==> src/rtl/serial_word_rx.sv <==
// Self-timed serial word receiver: frames open on a rising serial_en, bits are sampled
// mid-period and packed LSB-first into words offered on a valid/ready output slot.
module serial_word_rx #(
    parameter int DATA_WIDTH = 32,
    parameter int DIV_WIDTH  = 8,
    parameter int CNT_WIDTH  = 8
) (
    input  logic                          clk,
    input  logic                          rst,
    input  logic                          enable,
    input  logic                          serial_in,
    input  logic                          serial_en,
    input  logic [DIV_WIDTH-1:0]          clk_div,
    input  logic [$clog2(DATA_WIDTH):0]   width,
    output logic [DATA_WIDTH-1:0]         word_data,
    output logic                          word_valid,
    input  logic                          word_ready,
    output logic                          frame_done,
    output logic [CNT_WIDTH-1:0]          word_count,
    output logic                          overrun,
    output logic                          err_partial
);

    localparam int BW = $clog2(DATA_WIDTH);
    localparam logic IDLE = 1'b0;
    localparam logic RECV = 1'b1;

    // Output handshake: a word moves on every cycle where word_valid & word_ready are
    // both high; word_data is held while word_valid & ~word_ready.
    logic                  state;
    logic                  serial_en_d;
    logic [DIV_WIDTH-1:0]  clk_div_r;
    logic [BW-1:0]         width_r;
    logic [DIV_WIDTH-1:0]  clk_cnt;
    logic [BW-1:0]         bit_cnt;
    logic [DATA_WIDTH-1:0] shift_r;

    logic                  en_rise;
    logic                  start;
    logic                  in_recv;
    logic [BW-1:0]         width_clamped;
    logic [DIV_WIDTH-1:0]  cur_div;
    logic [DIV_WIDTH-1:0]  cur_cnt;
    logic [BW-1:0]         cur_width;
    logic [BW-1:0]         cur_bit;
    logic [DATA_WIDTH-1:0] cur_shift;
    logic [CNT_WIDTH-1:0]  cur_wc;
    logic [DATA_WIDTH-1:0] assembled;
    logic                  sample;
    logic                  got_bit;
    logic                  word_done;
    logic                  frame_end;
    logic                  slot_free;

    // The en_rise cycle is already clk_cnt=0 of bit 0, so with clk_div<=1 the first
    // sample falls in that cycle; the cur_* views use the live inputs there.
    always_comb begin
        en_rise       = serial_en & ~serial_en_d;
        start         = (state == IDLE) & enable & en_rise;
        in_recv       = (state == RECV) & enable;
        width_clamped = (width > (BW+1)'(DATA_WIDTH - 1)) ? BW'(DATA_WIDTH - 1) : width[BW-1:0];
        cur_div       = start ? clk_div : clk_div_r;
        cur_cnt       = start ? '0 : clk_cnt;
        cur_width     = start ? width_clamped : width_r;
        cur_bit       = start ? '0 : bit_cnt;
        cur_shift     = start ? '0 : shift_r;
        cur_wc        = start ? '0 : word_count;
        sample        = (start | in_recv) & (cur_cnt == (cur_div >> 1));
        got_bit       = sample & serial_en;
        word_done     = got_bit & (cur_bit == cur_width);
        frame_end     = in_recv & sample & ~serial_en;
        slot_free     = ~word_valid | word_ready;
        assembled          = cur_shift;
        assembled[cur_bit] = serial_in;
    end

    always_ff @(posedge clk) begin
        if (rst) begin
            state       <= IDLE;
            serial_en_d <= 1'b0;
            clk_div_r   <= '0;
            width_r     <= '0;
            clk_cnt     <= '0;
            bit_cnt     <= '0;
            shift_r     <= '0;
            word_data   <= '0;
            word_valid  <= 1'b0;
            frame_done  <= 1'b0;
            word_count  <= '0;
            overrun     <= 1'b0;
            err_partial <= 1'b0;
        end else begin
            serial_en_d <= serial_en;
            frame_done  <= frame_end;

            if (start) begin
                state       <= RECV;
                clk_div_r   <= clk_div;
                width_r     <= width_clamped;
                bit_cnt     <= '0;
                shift_r     <= '0;
                word_count  <= '0;
                overrun     <= 1'b0;
                err_partial <= 1'b0;
            end

            if (start | in_recv)
                clk_cnt <= (cur_cnt == cur_div) ? '0 : cur_cnt + 1'b1;

            if (got_bit) begin
                if (word_done) begin
                    bit_cnt    <= '0;
                    shift_r    <= '0;
                    word_count <= (&cur_wc) ? cur_wc : cur_wc + 1'b1;
                end else begin
                    bit_cnt <= cur_bit + 1'b1;
                    shift_r <= assembled;
                end
            end

            if (frame_end) begin
                state <= IDLE;
                if (bit_cnt != '0)
                    err_partial <= 1'b1;
            end

            // Dropping enable abandons the frame silently; flags stay as they are.
            if ((state == RECV) && !enable)
                state <= IDLE;

            if (word_done && slot_free) begin
                word_data  <= assembled;
                word_valid <= 1'b1;
            end else if (word_done) begin
                overrun <= 1'b1;
            end else if (word_valid && word_ready) begin
                word_valid <= 1'b0;
            end
        end
    end

endmodule

==> config.mk <==
export PLATFORM = asap7
export DESIGN_NAME = serial_word_rx
export DESIGN_NICKNAME = d
export VERILOG_FILES = /design/src/rtl/serial_word_rx.sv
export SDC_FILE = /design/constraint.sdc
export NUM_CORES = 1
export LEC_CHECK = 0
export BUFFER_PORTS_ARGS = -buffer_cell BUFx3_ASAP7_75t_R
export CAP_MARGIN = 20
export CORE_MARGIN = 1.5
export CORE_UTILIZATION = 40
export CORNER = BC
export DETAILED_ROUTE_END_ITERATION = 16
export PLACE_DENSITY = 0.71
export SYNTH_ARGS = -nofsm -noshare
export SYNTH_HDL_FRONTEND = slang
export SYNTH_SLANG_ARGS = --single-unit
==> constraint.sdc <==
# times in ps, capacitances in fF
create_clock -name clk -period 260 [get_ports clk]
set_input_delay 26 -clock clk [delete_from_list [all_inputs] [get_ports clk]]
set_output_delay 26 -clock clk [all_outputs]
set_load 0.5 [all_outputs]
==> asap7_excerpts/config.mk <==
# From asap7/config.mk (excerpt)
# The design's config.mk overrides what is set with ?=.
export DONT_USE_CELLS          = *x1p*_ASAP7* *xp*_ASAP7*
export DONT_USE_CELLS          += SDF* ICG*
export IO_PLACER_H             ?= M4
export IO_PLACER_V             ?= M5
export MIN_ROUTING_LAYER       ?= M2
export MIN_CLK_ROUTING_LAYER   ?= M4
export MAX_ROUTING_LAYER       ?= M7
==> asap7_excerpts/tech.lef <==
# From asap7/lef/asap7_tech_1x_201209.lef (excerpt)
LAYER M1
  TYPE ROUTING ;
  DIRECTION VERTICAL ;
  PITCH 0.036 ;
  WIDTH 0.018 ;
END M1
LAYER M2
  TYPE ROUTING ;
  DIRECTION HORIZONTAL ;
  WIDTH 0.018 ;
  PITCH 0.045 0.036 ;
END M2
LAYER M3
  TYPE ROUTING ;
  DIRECTION VERTICAL ;
  PITCH 0.036 ;
  WIDTH 0.018 ;
END M3
LAYER M4
  TYPE ROUTING ;
  DIRECTION HORIZONTAL ;
  PITCH 0.048 ;
  WIDTH 0.024 ;
END M4
LAYER M5
  TYPE ROUTING ;
  DIRECTION VERTICAL ;
  PITCH 0.048 ;
  WIDTH 0.024 ;
END M5
LAYER M6
  TYPE ROUTING ;
  DIRECTION HORIZONTAL ;
  PITCH 0.064 ;
  WIDTH 0.032 ;
END M6
LAYER M7
  TYPE ROUTING ;
  DIRECTION VERTICAL ;
  PITCH 0.064 ;
  WIDTH 0.032 ;
  TYPE ROUTING ;
  DIRECTION VERTICAL ;
END M7
# From asap7/lef/asap7sc7p5t_28_R_1x_220121a.lef (excerpt)
SITE asap7sc7p5t
  CLASS CORE ;
  SIZE 0.054 BY 0.270 ;
END asap7sc7p5t
==> asap7_excerpts/setRC.tcl <==
# From asap7/setRC.tcl (excerpt)
# kohm/um and fF/um, for estimates until the routed wires are extracted.
set_layer_rc -layer M2 -resistance 4.62311E-02 -capacitance 1.84542E-01
set_layer_rc -layer M3 -resistance 3.63251E-02 -capacitance 1.53955E-01
set_layer_rc -layer M4 -resistance 2.03083E-02 -capacitance 1.89434E-01
set_layer_rc -layer M5 -resistance 1.93005E-02 -capacitance 1.71593E-01
set_layer_rc -layer M6 -resistance 1.18619E-02 -capacitance 1.76146E-01
set_layer_rc -layer M7 -resistance 1.25311E-02 -capacitance 1.47030E-01
set_wire_rc -signal -resistance 3.23151E-02 -capacitance 1.73323E-01
set_wire_rc -clock -resistance 5.13971E-02 -capacitance 1.44549E-01
==> asap7_excerpts/cells.lib <==
/* Excerpt of the cell library that the flow read, with its values unchanged. Cells: for some kinds
   of gate, the type with the most total area after synthesis (run 1). Some cells of the worst setup
   path after layout (run 1) are included. Delay tables are given for some arcs of that path, cut to
   the rows and columns near its slews and loads. Where several tables fit an arc's edges, the
   slowest sets its delay; tables that set no delay on this path are left out. All files have the
   units and conditions of the first. Everything else is left out. */
/* asap7/lib/NLDM/asap7sc7p5t_AO_RVT_FF_nldm_211120.lib.gz */
library (asap7sc7p5t_AO_RVT_FF_nldm_211120) {
  delay_model : table_lookup;
  capacitive_load_unit (1,ff);
  leakage_power_unit : "1pW";
  time_unit : "1ps";
  voltage_unit : "1V";
  input_threshold_pct_fall : 50;
  input_threshold_pct_rise : 50;
  nom_temperature : 0;
  nom_voltage : 0.77;
  output_threshold_pct_fall : 50;
  output_threshold_pct_rise : 50;
  slew_lower_threshold_pct_fall : 10;
  slew_lower_threshold_pct_rise : 10;
  slew_upper_threshold_pct_fall : 90;
  slew_upper_threshold_pct_rise : 90;
  operating_conditions (PVT_0P77V_0C) {
    process : 1;
    temperature : 0;
    voltage : 0.77;
  }
  lu_table_template (delay_template_7x7_x1) {
    variable_1 : input_net_transition;
    variable_2 : total_output_net_capacitance;
  }
  cell (AO22x2_ASAP7_75t_R) {
    area : 0.1458;
    pin (Y) {
      direction : output;
      function : "(A1 * A2) + (B1 * B2)";
      timing () {
        related_pin : "B2";
        timing_sense : positive_unate;
        timing_type : combinational;
        when : "(!A1 * A2 * B1)";
        cell_fall (delay_template_7x7_x1) {
          index_1 ("5, 10, 20");
          index_2 ("1.44, 2.88");
          values ( \
            "18.1871, 20.6946", \
            "19.6707, 22.0174", \
            "22.593, 25.0841" \
          );
        }
      }
    }
    pin (A1) {
      direction : input;
      capacitance : 0.572704;
    }
    pin (A2) {
      direction : input;
      capacitance : 0.622443;
    }
    pin (B1) {
      direction : input;
      capacitance : 0.609381;
    }
    pin (B2) {
      direction : input;
      capacitance : 0.648766;
    }
  }
}
/* asap7/lib/NLDM/asap7sc7p5t_INVBUF_RVT_FF_nldm_220122.lib.gz */
library (asap7sc7p5t_INVBUF_RVT_FF_nldm_211120) {
  lu_table_template (delay_template_7x7_x1) {
    variable_1 : input_net_transition;
    variable_2 : total_output_net_capacitance;
  }
  cell (BUFx6f_ASAP7_75t_R) {
    area : 0.1458;
    pin (Y) {
      direction : output;
      function : "A";
      timing () {
        related_pin : "A";
        timing_sense : positive_unate;
        timing_type : combinational;
        cell_fall (delay_template_7x7_x1) {
          index_1 ("20, 40");
          index_2 ("5.76, 11.52, 23.04");
          values ( \
            "18.0847, 20.795, 25.6444", \
            "22.59, 25.426, 30.38" \
          );
        }
      }
    }
    pin (A) {
      direction : input;
      capacitance : 1.33316;
    }
  }
  cell (INVx1_ASAP7_75t_R) {
    area : 0.04374;
    leakage_power () {
      value : 32.6162;
    }
    pin (Y) {
      direction : output;
      function : "!A";
      timing () {
        related_pin : "A";
        timing_sense : negative_unate;
        timing_type : combinational;
        cell_fall (delay_template_7x7_x1) {
          index_1 ("20, 40, 80");
          index_2 ("1.44, 2.88");
          values ( \
            "10.1602, 14.3589", \
            "13.0167, 18.6943", \
            "16.525, 24.021" \
          );
        }
      }
    }
    pin (A) {
      direction : input;
      capacitance : 0.683716;
    }
  }
}
/* asap7/lib/NLDM/asap7sc7p5t_OA_RVT_FF_nldm_211120.lib.gz */
library (asap7sc7p5t_OA_RVT_FF_nldm_211120) {
  lu_table_template (delay_template_7x7_x1) {
    variable_1 : input_net_transition;
    variable_2 : total_output_net_capacitance;
  }
  cell (OA211x2_ASAP7_75t_R) {
    area : 0.11664;
    leakage_power () {
      value : 109.87;
    }
    pin (Y) {
      direction : output;
      function : "(A1 * B * C) + (A2 * B * C)";
      timing () {
        related_pin : "B";
        timing_sense : positive_unate;
        timing_type : combinational;
        when : "(A1 * !A2 * C)";
        cell_rise (delay_template_7x7_x1) {
          index_1 ("10, 20");
          index_2 ("1.44, 2.88");
          values ( \
            "21.0047, 23.8775", \
            "23.1398, 26.0131" \
          );
        }
      }
    }
    pin (A1) {
      direction : input;
      capacitance : 0.541166;
    }
    pin (A2) {
      direction : input;
      capacitance : 0.570419;
    }
    pin (B) {
      direction : input;
      capacitance : 0.437017;
    }
    pin (C) {
      direction : input;
      capacitance : 0.447261;
    }
  }
}
/* asap7/lib/NLDM/asap7sc7p5t_SIMPLE_RVT_FF_nldm_211120.lib.gz */
library (asap7sc7p5t_SIMPLE_RVT_FF_nldm_250407) {
  lu_table_template (delay_template_7x7) {
    variable_1 : input_net_transition;
    variable_2 : total_output_net_capacitance;
  }
  cell (NAND2x1_ASAP7_75t_R) {
    area : 0.08748;
    cell_leakage_power : 73.0228;
    leakage_power () {
      value : 73.0228;
    }
    pin (Y) {
      direction : output;
      function : "(!A) + (!B)";
      timing () {
        related_pin : "B";
        timing_sense : negative_unate;
        timing_type : combinational;
        cell_rise (delay_template_7x7) {
          index_1 ("10, 20, 40, 80");
          index_2 ("0.72, 1.44");
          values ( \
            "7.80387, 9.91639", \
            "10.0462, 12.84", \
            "13.3297, 16.99", \
            "18.2496, 23.0692" \
          );
        }
      }
    }
    pin (A) {
      direction : input;
      capacitance : 1.07898;
    }
    pin (B) {
      direction : input;
      capacitance : 1.08055;
    }
  }
  cell (NOR2x1_ASAP7_75t_R) {
    area : 0.08748;
    cell_leakage_power : 45.8729;
    leakage_power () {
      value : 45.8729;
    }
    pin (Y) {
      direction : output;
      function : "(!A * !B)";
    }
    pin (A) {
      direction : input;
      capacitance : 1.08944;
    }
    pin (B) {
      direction : input;
      capacitance : 1.10419;
    }
  }
  cell (OR4x2_ASAP7_75t_R) {
    area : 0.11664;
    pin (Y) {
      direction : output;
      function : "(A) + (B) + (C) + (D)";
      timing () {
        related_pin : "D";
        timing_sense : positive_unate;
        timing_type : combinational;
        cell_fall (delay_template_7x7) {
          index_1 ("5, 10, 20");
          index_2 ("5.76, 11.52, 23.04");
          values ( \
            "40.1276, 48.715, 63.5289", \
            "40.9294, 49.5161, 64.3388", \
            "42.398, 50.9912, 65.8296" \
          );
        }
      }
    }
    pin (A) {
      direction : input;
      capacitance : 0.656953;
    }
    pin (B) {
      direction : input;
      capacitance : 0.61397;
    }
    pin (C) {
      direction : input;
      capacitance : 0.611683;
    }
    pin (D) {
      direction : input;
      capacitance : 0.629715;
    }
  }
}
/* asap7/lib/NLDM/asap7sc7p5t_SEQ_RVT_FF_nldm_220123.lib */
library (asap7sc7p5t_SEQ_RVT_FF_nldm_220123) {
  lu_table_template (delay_template_7x7) {
    variable_1 : input_net_transition;
    variable_2 : total_output_net_capacitance;
  }
  cell (DFFHQNx1_ASAP7_75t_R) {
    area : 0.2916;
    leakage_power () {
      value : 150.698;
    }
    pin (QN) {
      direction : output;
      function : "IQN";
      timing () {
        related_pin : "CLK";
        timing_sense : non_unate;
        timing_type : rising_edge;
        cell_rise (delay_template_7x7) {
          index_1 ("10, 20, 40");
          index_2 ("1.44, 2.88");
          values ( \
            "38.6193, 44.0722", \
            "41.225, 46.6707", \
            "44.9369, 50.3807" \
          );
        }
      }
    }
    pin (CLK) {
      direction : input;
      capacitance : 0.52201;
    }
    pin (D) {
      direction : input;
      capacitance : 0.62135;
    }
    ff (IQN,IQNN) {
      clocked_on : "CLK";
      next_state : "!D";
    }
  }
}
## Use of the excerpt's cells after synthesis (run 1)

Cells by type:

| cell | number | area (µm²) |
|---|---|---|
| DFFHQNx1 | 104 | 30.326 |
| OA211x2 | 110 | 12.830 |
| INVx1 | 106 | 4.636 |
| NAND2x1 | 43 | 3.762 |
| NOR2x1 | 43 | 3.762 |
| BUFx6f | 8 | 1.166 |
| AO22x2 | 1 | 0.146 |
| types not in the excerpt (28) | 294 | 29.437 |
| total | 709 | 86.066 |

## Worst setup path after layout (run 1), arc by arc

Loads are pin plus wire capacitance. Wire resistance can move a delay away from a plain table lookup.

| start of the path | value |
|---|---|
| path type | reg2reg |
| clock arrival at the launching flip-flop | 50.2 ps |

Arc by arc:

| cell | timing arc | transitions | input wire delay (ps) | input slew (ps) | load (fF) | arc delay (ps) |
|---|---|---|---|---|---|---|
| DFFHQNx1 | CLK to QN | rise to rise | 0.0 | 22.9 | 2.22 | 44.6 |
| INVx1 | A to Y | rise to fall | 0.1 | 22.2 | 1.92 | 11.8 |
| OR4x2 | B to Y | fall to fall | 0.2 | 15.2 | 4.10 | 37.2 |
| OR5x1 | E to Y | fall to fall | 0.5 | 20.0 | 0.93 | 34.7 |
| AO22x2 | B2 to Y | fall to fall | 0.1 | 12.3 | 1.74 | 20.8 |
| OR4x2 | D to Y | fall to fall | 0.2 | 9.3 | 8.34 | 43.8 |
| BUFx6f | A to Y | fall to fall | 1.6 | 32.4 | 13.32 | 22.3 |
| NAND2x1 | B to Y | fall to rise | 4.4 | 21.9 | 0.51 | 9.5 |
| OA211x2 | B to Y | rise to rise | 0.0 | 11.6 | 0.72 | 19.9 |

| end of the path | value |
|---|---|
| arrival time | 302.2 ps |
| required time | 303.1 ps |
| path slack | 0.9 ps |

==> results of run 1 <==
[cells by family (layout without fill, tap and decap cells)]
kind of cell	Yosys count	after routing	share of synthesized area [%]
simple gates	194	197	20.7
compound gates	235	235	31.3
buf+inv	169	272	11.6
xor+xnor	7	7	1.30
flops	104	104	35.2
[per-layer routing]
| layer | up-vias | share of wire, % | GRT usage [%] |
|---|---|---|---|
| M7 | - | 0 | 0 |
| M1 | 2664 | - | - |
| M6 | 0 | 0 | 0 |
| M5 | 0 | 1.1 | 0.995 |
| M4 | 40 | 9.9 | 2.68 |
| M3 | 353 | 49 | 13.9 |
| M2 | 3610 | 40 | 16.4 |
[registers in the layout, summed over array words and instances (netlist names)]
signal and cells:
shift_r 32, word_valid 1, serial_en_d 1, overrun 1
width_r 5, clk_cnt 8, bit_cnt 5, word_data 32
clk_div_r 8, word_count 8, frame_done 1, err_partial 1
state 1
[stage by stage]
step | TNS, ps | total power [mW] | hold slack (ps)
floorplan | 0 | 0.814 | 29.0
global placement | -551 | 0.852 | 38.8
detailed placement | -757 | 0.853 | 38.9
CTS | -0.00525 | 1.23 | 0.0810
global route | -128 | 1.26 | 0.882
finish | 0 | 1.24 | 3.46
[power breakdown]
group	switching [mW]	internal, mW	leakage (nW)	total, mW
Sequential	0.0123	0.625	17.1	0.637
Combinational	0.103	0.106	55.7	0.209
Clock	0.224	0.165	1.61	0.389
Total	0.339	0.896	74.4	1.24
[layout make-up]
cell class | instances | area [sq um] | share of cell area (%)
clock buffer | 12 | 1.59 | 1.57
multi-input combinational | 439 | 46.3 | 45.9
sequential | 104 | 30.3 | 30.0
inverter | 106 | 4.65 | 4.61
tap | 106 | 3.09 | 3.06
clock inverter | 4 | 0.598 | 0.592
timing repair buffer | 150 | 14.4 | 14.3
[Yosys cell counts, drive strengths merged, types with 2 or more instances]
| cell type | n |
|---|---|
| OR2 | 20 |
| XNOR2 | 6 |
| AND2 | 12 |
| AOI21 | 9 |
| OAI21 | 39 |
| INV | 106 |
| DFFHQN | 104 |
| AND4 | 4 |
| AO21 | 42 |
| OR4 | 19 |
| OR5 | 6 |
| NOR2 | 44 |
| OR3 | 34 |
| OAI22 | 5 |
| AND3 | 10 |
| OA21 | 10 |
| BUF | 63 |
| AO222 | 2 |
| AO22 | 8 |
| NAND2 | 43 |
| OA222 | 2 |
| AO221 | 6 |
| OA211 | 110 |
[what timing repair did]
| item | 4_1_cts | 5_1_grt |
|---|---|---|
| resized for setup | 4 | 12 |
| endpoints found under the setup margin | 71 | 71 |
| endpoints found under the hold margin | 13 | 1 |
| cloned | 2 | 4 |
| hold buffers | 12 | 1 |
| pin swaps | 1 | 5 |
| setup buffers | 6 | 2 |
[worst max-delay path: cells and delay by family (launching register included)]
| family | cells | cell delay (ps) |
|---|---|---|
| and+or+nand+nor | 4 | 125 |
| DFF | 1 | 45 |
| AOI/OAI and AO/OA | 2 | 41 |
| buffers and inverters | 2 | 34 |
[worst max-delay path by stage]
stage,from,endpoint,slack [ps],depth (start not counted)
finish,serial_en_d$_SDFF_PP0_,word_data[20]$_SDFFE_PP0P_,0.9,8
global route,state$_SDFFE_PP0P_,word_data[23]$_SDFFE_PP0P_,-6,9
global placement,serial_en,shift_r[26]$_SDFF_PP0_,-11,9
detailed placement,serial_en,shift_r[25]$_SDFF_PP0_,-14,9
CTS,state$_SDFFE_PP0P_,word_data[3]$_SDFFE_PP0P_,-0.005,9
floorplan,state$_SDFFE_PP0P_,word_data[0]$_SDFFE_PP0P_,0.9,10
==> flow_summary.yaml, run 1 <==
drt:
  vias_per_cell: 7.24
  ant_nets: 0
  routedWlPerCell_um: 1.98
  drc: 0
  drt_first_iter_violations: 217
  num_vias: 6667
  dr.pass1.iters: 4
  wl_m4_um: 181
  wl_m3_um: 888
  wl_m2_um: 733
  wl_mm: 1.82
finish:
  drive_above_1_share_pct: 41.6
  nets: 830
  fillers: 1097
  fin_util_pct: 48.2
  finalNonFillerCells: 921
  diodes: 0
  syn2layout_area_growth_pct: 17.3
  layout_common_cells: "119 x BUFx3, 110 x OA211x2, 105 x INVx1, 104 x DFFHQNx1"
  final_area_sq_um: 101
  final_common_cell: "BUFx3"
place:
  gp_congestion: 0.542
  placed_area_sq_um: 95.5
  pre_cts_ws_ps: -14.1
  portBuffers: 63
  hpwl_mm: 1.25
  place_inst: 878
synthesis:
  avgSynthCellArea_sq_um: 0.121
  synth.ff_latch_count: 104
  synth.net_count: 729
  yosysTopAreaCell: "DFFHQNx1"
  synthDistinctLibCells: 35
  async_flop_share_pct: 0
  yosysWarnings: 1
  synth-seq-area-share_pct: 35.2
  yosys-top-cells-area: "DFFHQNx1 35%, OA211x2 15%, INVx1 5.4%"
  synth.cell_area_sq_um: 86.1
  yosysTopAreaCellShare_pct: 35.2
  synth_ff_type: "DFFHQNx1"
  synthesis.instances: 709
min_path:
  hold_end: "clk_div_r[1]$_SDFF_PP0_"
  whs_path_depth: 3
  min_from: "clk_div[1]"
  min_path_type: "in -> reg"
floorplanning:
  die_height_um: 17.7
  rows: 53
  io_pins: 64
  fp.dieW_um: 17.7
  core_area_sq_um: 209
  die-area_sq_um: 312
  initial_core_util_pct: 41.1
timing:
  slew_headroom_pct: 80.4
  setup_violations: 0
  finalHoldViolCount: 0
  rsz0062_at_grt: "yes"
  clock_skew_ps: 3.59
  tightest_slew_ps: 62.8
  fin_crit_sh_pct: 99.6
  min_period_ps: 259
  max_freq_ghz: 3.86
  final.setup.worst_slack_ps: 0.928
  slew_violations: 0
worst_setup_path:
  end_kind: "flip-flop"
  path_class: "reg -> reg"
  critPathMostFrequentCell: "OR4x2"
  slowest_delay_ps: 45
  cp_max_fo: 14
  r2r_end: "word_data[20]$_SDFFE_PP0P_"
  cp.arrival_ps: 302
  cp-start-kind: "flip-flop"
  critPathRequiredTime_ps: 303
  path_cells: "INVx1 > OR4x2 > OR5x1 > AO22x2 > OR4x2 > BUFx6f > NAND2x1 > OA211x2"
  cpMaxStageDelayCell: "DFFHQNx1"
  timing.rr.start: "serial_en_d$_SDFF_PP0_"
  r2r_slack_ps: 0.9
  rr_worst_depth: 8
clock_network:
  cts_max_level: 3
  clk_path_buf_depth: 2
  insertion_delay_ps: 51
  root_buffer: "BUFx4"
  clkTransAtPathRegs_ps: 23
  cts.sinks: 104
  cts_made_buffers: 9
  cts_tree: "built"
global_route:
  grt_pass1_wl_mm: 2.86
  grt_pass1_vias: 5913
  track_usage_pct: 6.99
  overflow: 0
  grt_max_degree: 38
run_status:
  status: "completed"
pwr:
  ir_drop_mv: 3.28
  power_density_mw_per_mm2: 12200
  cellLeakagePower_nw: 74.4
job:
  max_cap_viol_count: 0
No activity file was read; power rests on OpenSTA's default activity.
==> run 2, diff against run 1 <==
- REMOVE_ABC_BUFFERS: default -> 1
==> flow_summary.yaml, run 2 (synthesis results as in run 1) <==
timing:
  max_freq_ghz: 3.81
  setup_violations: 13
  slew_headroom_pct: 73.5
  final.setup.worst_slack_ps: -2.41
  clock_skew_ps: 3.68
  min_period_ps: 262
  whs_ps: 2.64
  rsz0062_at_grt: "yes"
  finalHoldViolCount: 0
  tns_ps: -12.4
  fin_crit_sh_pct: 101
  tightest_slew_ps: 84.7
  slew_violations: 0
drt:
  highest_layer: "M5"
  wl_m4_um: 147
  ant_nets: 0
  drc: 0
  dr.pass1.iters: 3
  vias_per_cell: 7.21
  drt_first_iter_violations: 150
  wl_mm: 1.75
  wl_m3_um: 844
  num_vias: 6519
  wl_m2_um: 719
  routedWlPerCell_um: 1.94
global_route:
  grt_pass1_wl_mm: 2.83
  overflow: 0
  grt_max_degree: 53
  grt_pass1_vias: 5882
  track_usage_pct: 6.93
min_path:
  min_path_type: "in -> reg"
  min_from: "rst"
  whs_path_depth: 3
  hold_end: "clk_cnt[2]$_SDFFE_PP0P_"
run_status:
  violations: "setup timing"
  status: "finished, violations left"
clock_network:
  cts.sinks: 104
  cts_max_level: 3
  cts_made_buffers: 9
  clk_path_buf_depth: 2
  cts_tree: "built"
  root_buffer: "BUFx4"
  insertion_delay_ps: 50
  clkTransAtPathRegs_ps: 23
place:
  placed_area_sq_um: 95.4
  gp_congestion: 0.571
  place_inst: 877
  portBuffers: 63
  pre_cts_ws_ps: -4.06
  hpwl_mm: 1.26
job:
  max_cap_viol_count: 0
floorplanning:
  io_pins: 64
  fp.dieW_um: 17.7
  die-area_sq_um: 312
  core_area_sq_um: 209
  rows: 53
  die_height_um: 17.7
  initial_core_util_pct: 41.1
worst_setup_path:
  slowest_delay_ps: 41
  critPathRequiredTime_ps: 303
  cp_max_fo: 26
  timing.rr.start: "state$_SDFFE_PP0P_"
  cpMaxStageDelayCell: "OR4x2"
  r2r_end: "word_data[10]$_SDFFE_PP0P_"
  path_class: "reg -> reg"
  r2r_slack_ps: -2
  path_cells: "AND4x2 > BUFx6f > AO221x1 > AO22x2 > OR3x1 > OR4x2 > BUFx12f > NAND2x1 > OA211x2"
  critPathLaunch: "state$_SDFFE_PP0P_"
  cp.arrival_ps: 305
  critPathBufInv: 2
  rr_worst_depth: 9
  cp-start-kind: "flip-flop"
  critical_path.top_delay_family: "simple AND/OR/NAND/NOR gates"
  end_kind: "flip-flop"
pwr:
  total_power_mw: 1.22
  pwr-share-seq_pct: 52.0
  power_density_mw_per_mm2: 12400
  combPwrFrac_pct: 16.5
  p_int_uw: 903
  swShare_pct: 26.2
  cellLeakagePower_nw: 70.8
  ir_drop_mv: 3.35
  clkPwrFrac_pct: 31.5
  p_sw_uw: 321
finish:
  drive_above_1_share_pct: 40.5
  finalNonFillerCells: 904
  largest_registers: "shift_r (32), word_data (32)"
  final_area_sq_um: 98.6
  final_common_cell: "BUFx3"
  nets: 814
  diodes: 0
  layout_common_cells: "114 x BUFx3, 110 x OA211x2, 106 x INVx1, 104 x DFFHQNx1, 43 x NOR2x1"
  syn2layout_area_growth_pct: 14.6
  fin_util_pct: 47.1
-- run 2: power groups by stage --
stage               clock (mW)  combinational (mW)  sequential [mW]
finish                   0.386               0.202            0.637
global route             0.407               0.211            0.638
CTS                      0.391               0.200            0.637
detailed placement           0               0.195            0.662
global placement             0               0.194            0.662
floorplan                    0               0.137            0.662
-- run 2: timing repair --
| action | CTS | global route |
|---|---|---|
| hold buffers | 10 | 0 |
| pin swaps | 1 | 9 |
| setup buffers | 2 | 0 |
| setup endpoints to repair | 9 | 67 |
| endpoints found under the hold margin | 13 | 0 |
| resized for setup | 1 | 8 |
-- run 2: area by class of cell --
cell class	instances	area (sq um)
clock buffer	12	1.71
clock inverter	3	0.248
fill	1100	111
inverter	106	4.64
multi-input combinational	436	45.9
sequential	104	30.3
tap	106	3.09
timing repair buffer	137	12.7
-- run 2: how the worst max path moves through the flow --
stage,end,slack [ps],cells past startpoint
6_report,word_data[10]$_SDFFE_PP0P_,-2,9
3_5_place_dp,word_data[23]$_SDFFE_PP0P_,-4,10
3_3_place_gp,clk_cnt[6]$_SDFFE_PP0P_,-3,9
5_1_grt,word_data[10]$_SDFFE_PP0P_,-7,9
4_1_cts,word_data[10]$_SDFFE_PP0P_,-0.2,9
2_1_floorplan,word_data[0]$_SDFFE_PP0P_,-209,7
-- run 2: layer usage --
| layer | up-vias | GRT usage (%) |
|---|---|---|
| M3 | 296 | 13.4 |
| M5 | 0 | 1.51 |
| M7 | - | 0 |
| M4 | 43 | 2.39 |
| M2 | 3556 | 16.5 |
| M6 | 0 | 0 |
| M1 | 2624 | - |
-- run 2: worst reg2reg max path: stages, from the launching register on --
cell and delay, ps:
DFFHQNx1 41, AND4x2 20, BUFx6f 17, AO221x1 25
AO22x2 21, OR3x1 26, OR4x2 41, BUFx12f 20
NAND2x1 23, OA211x2 20
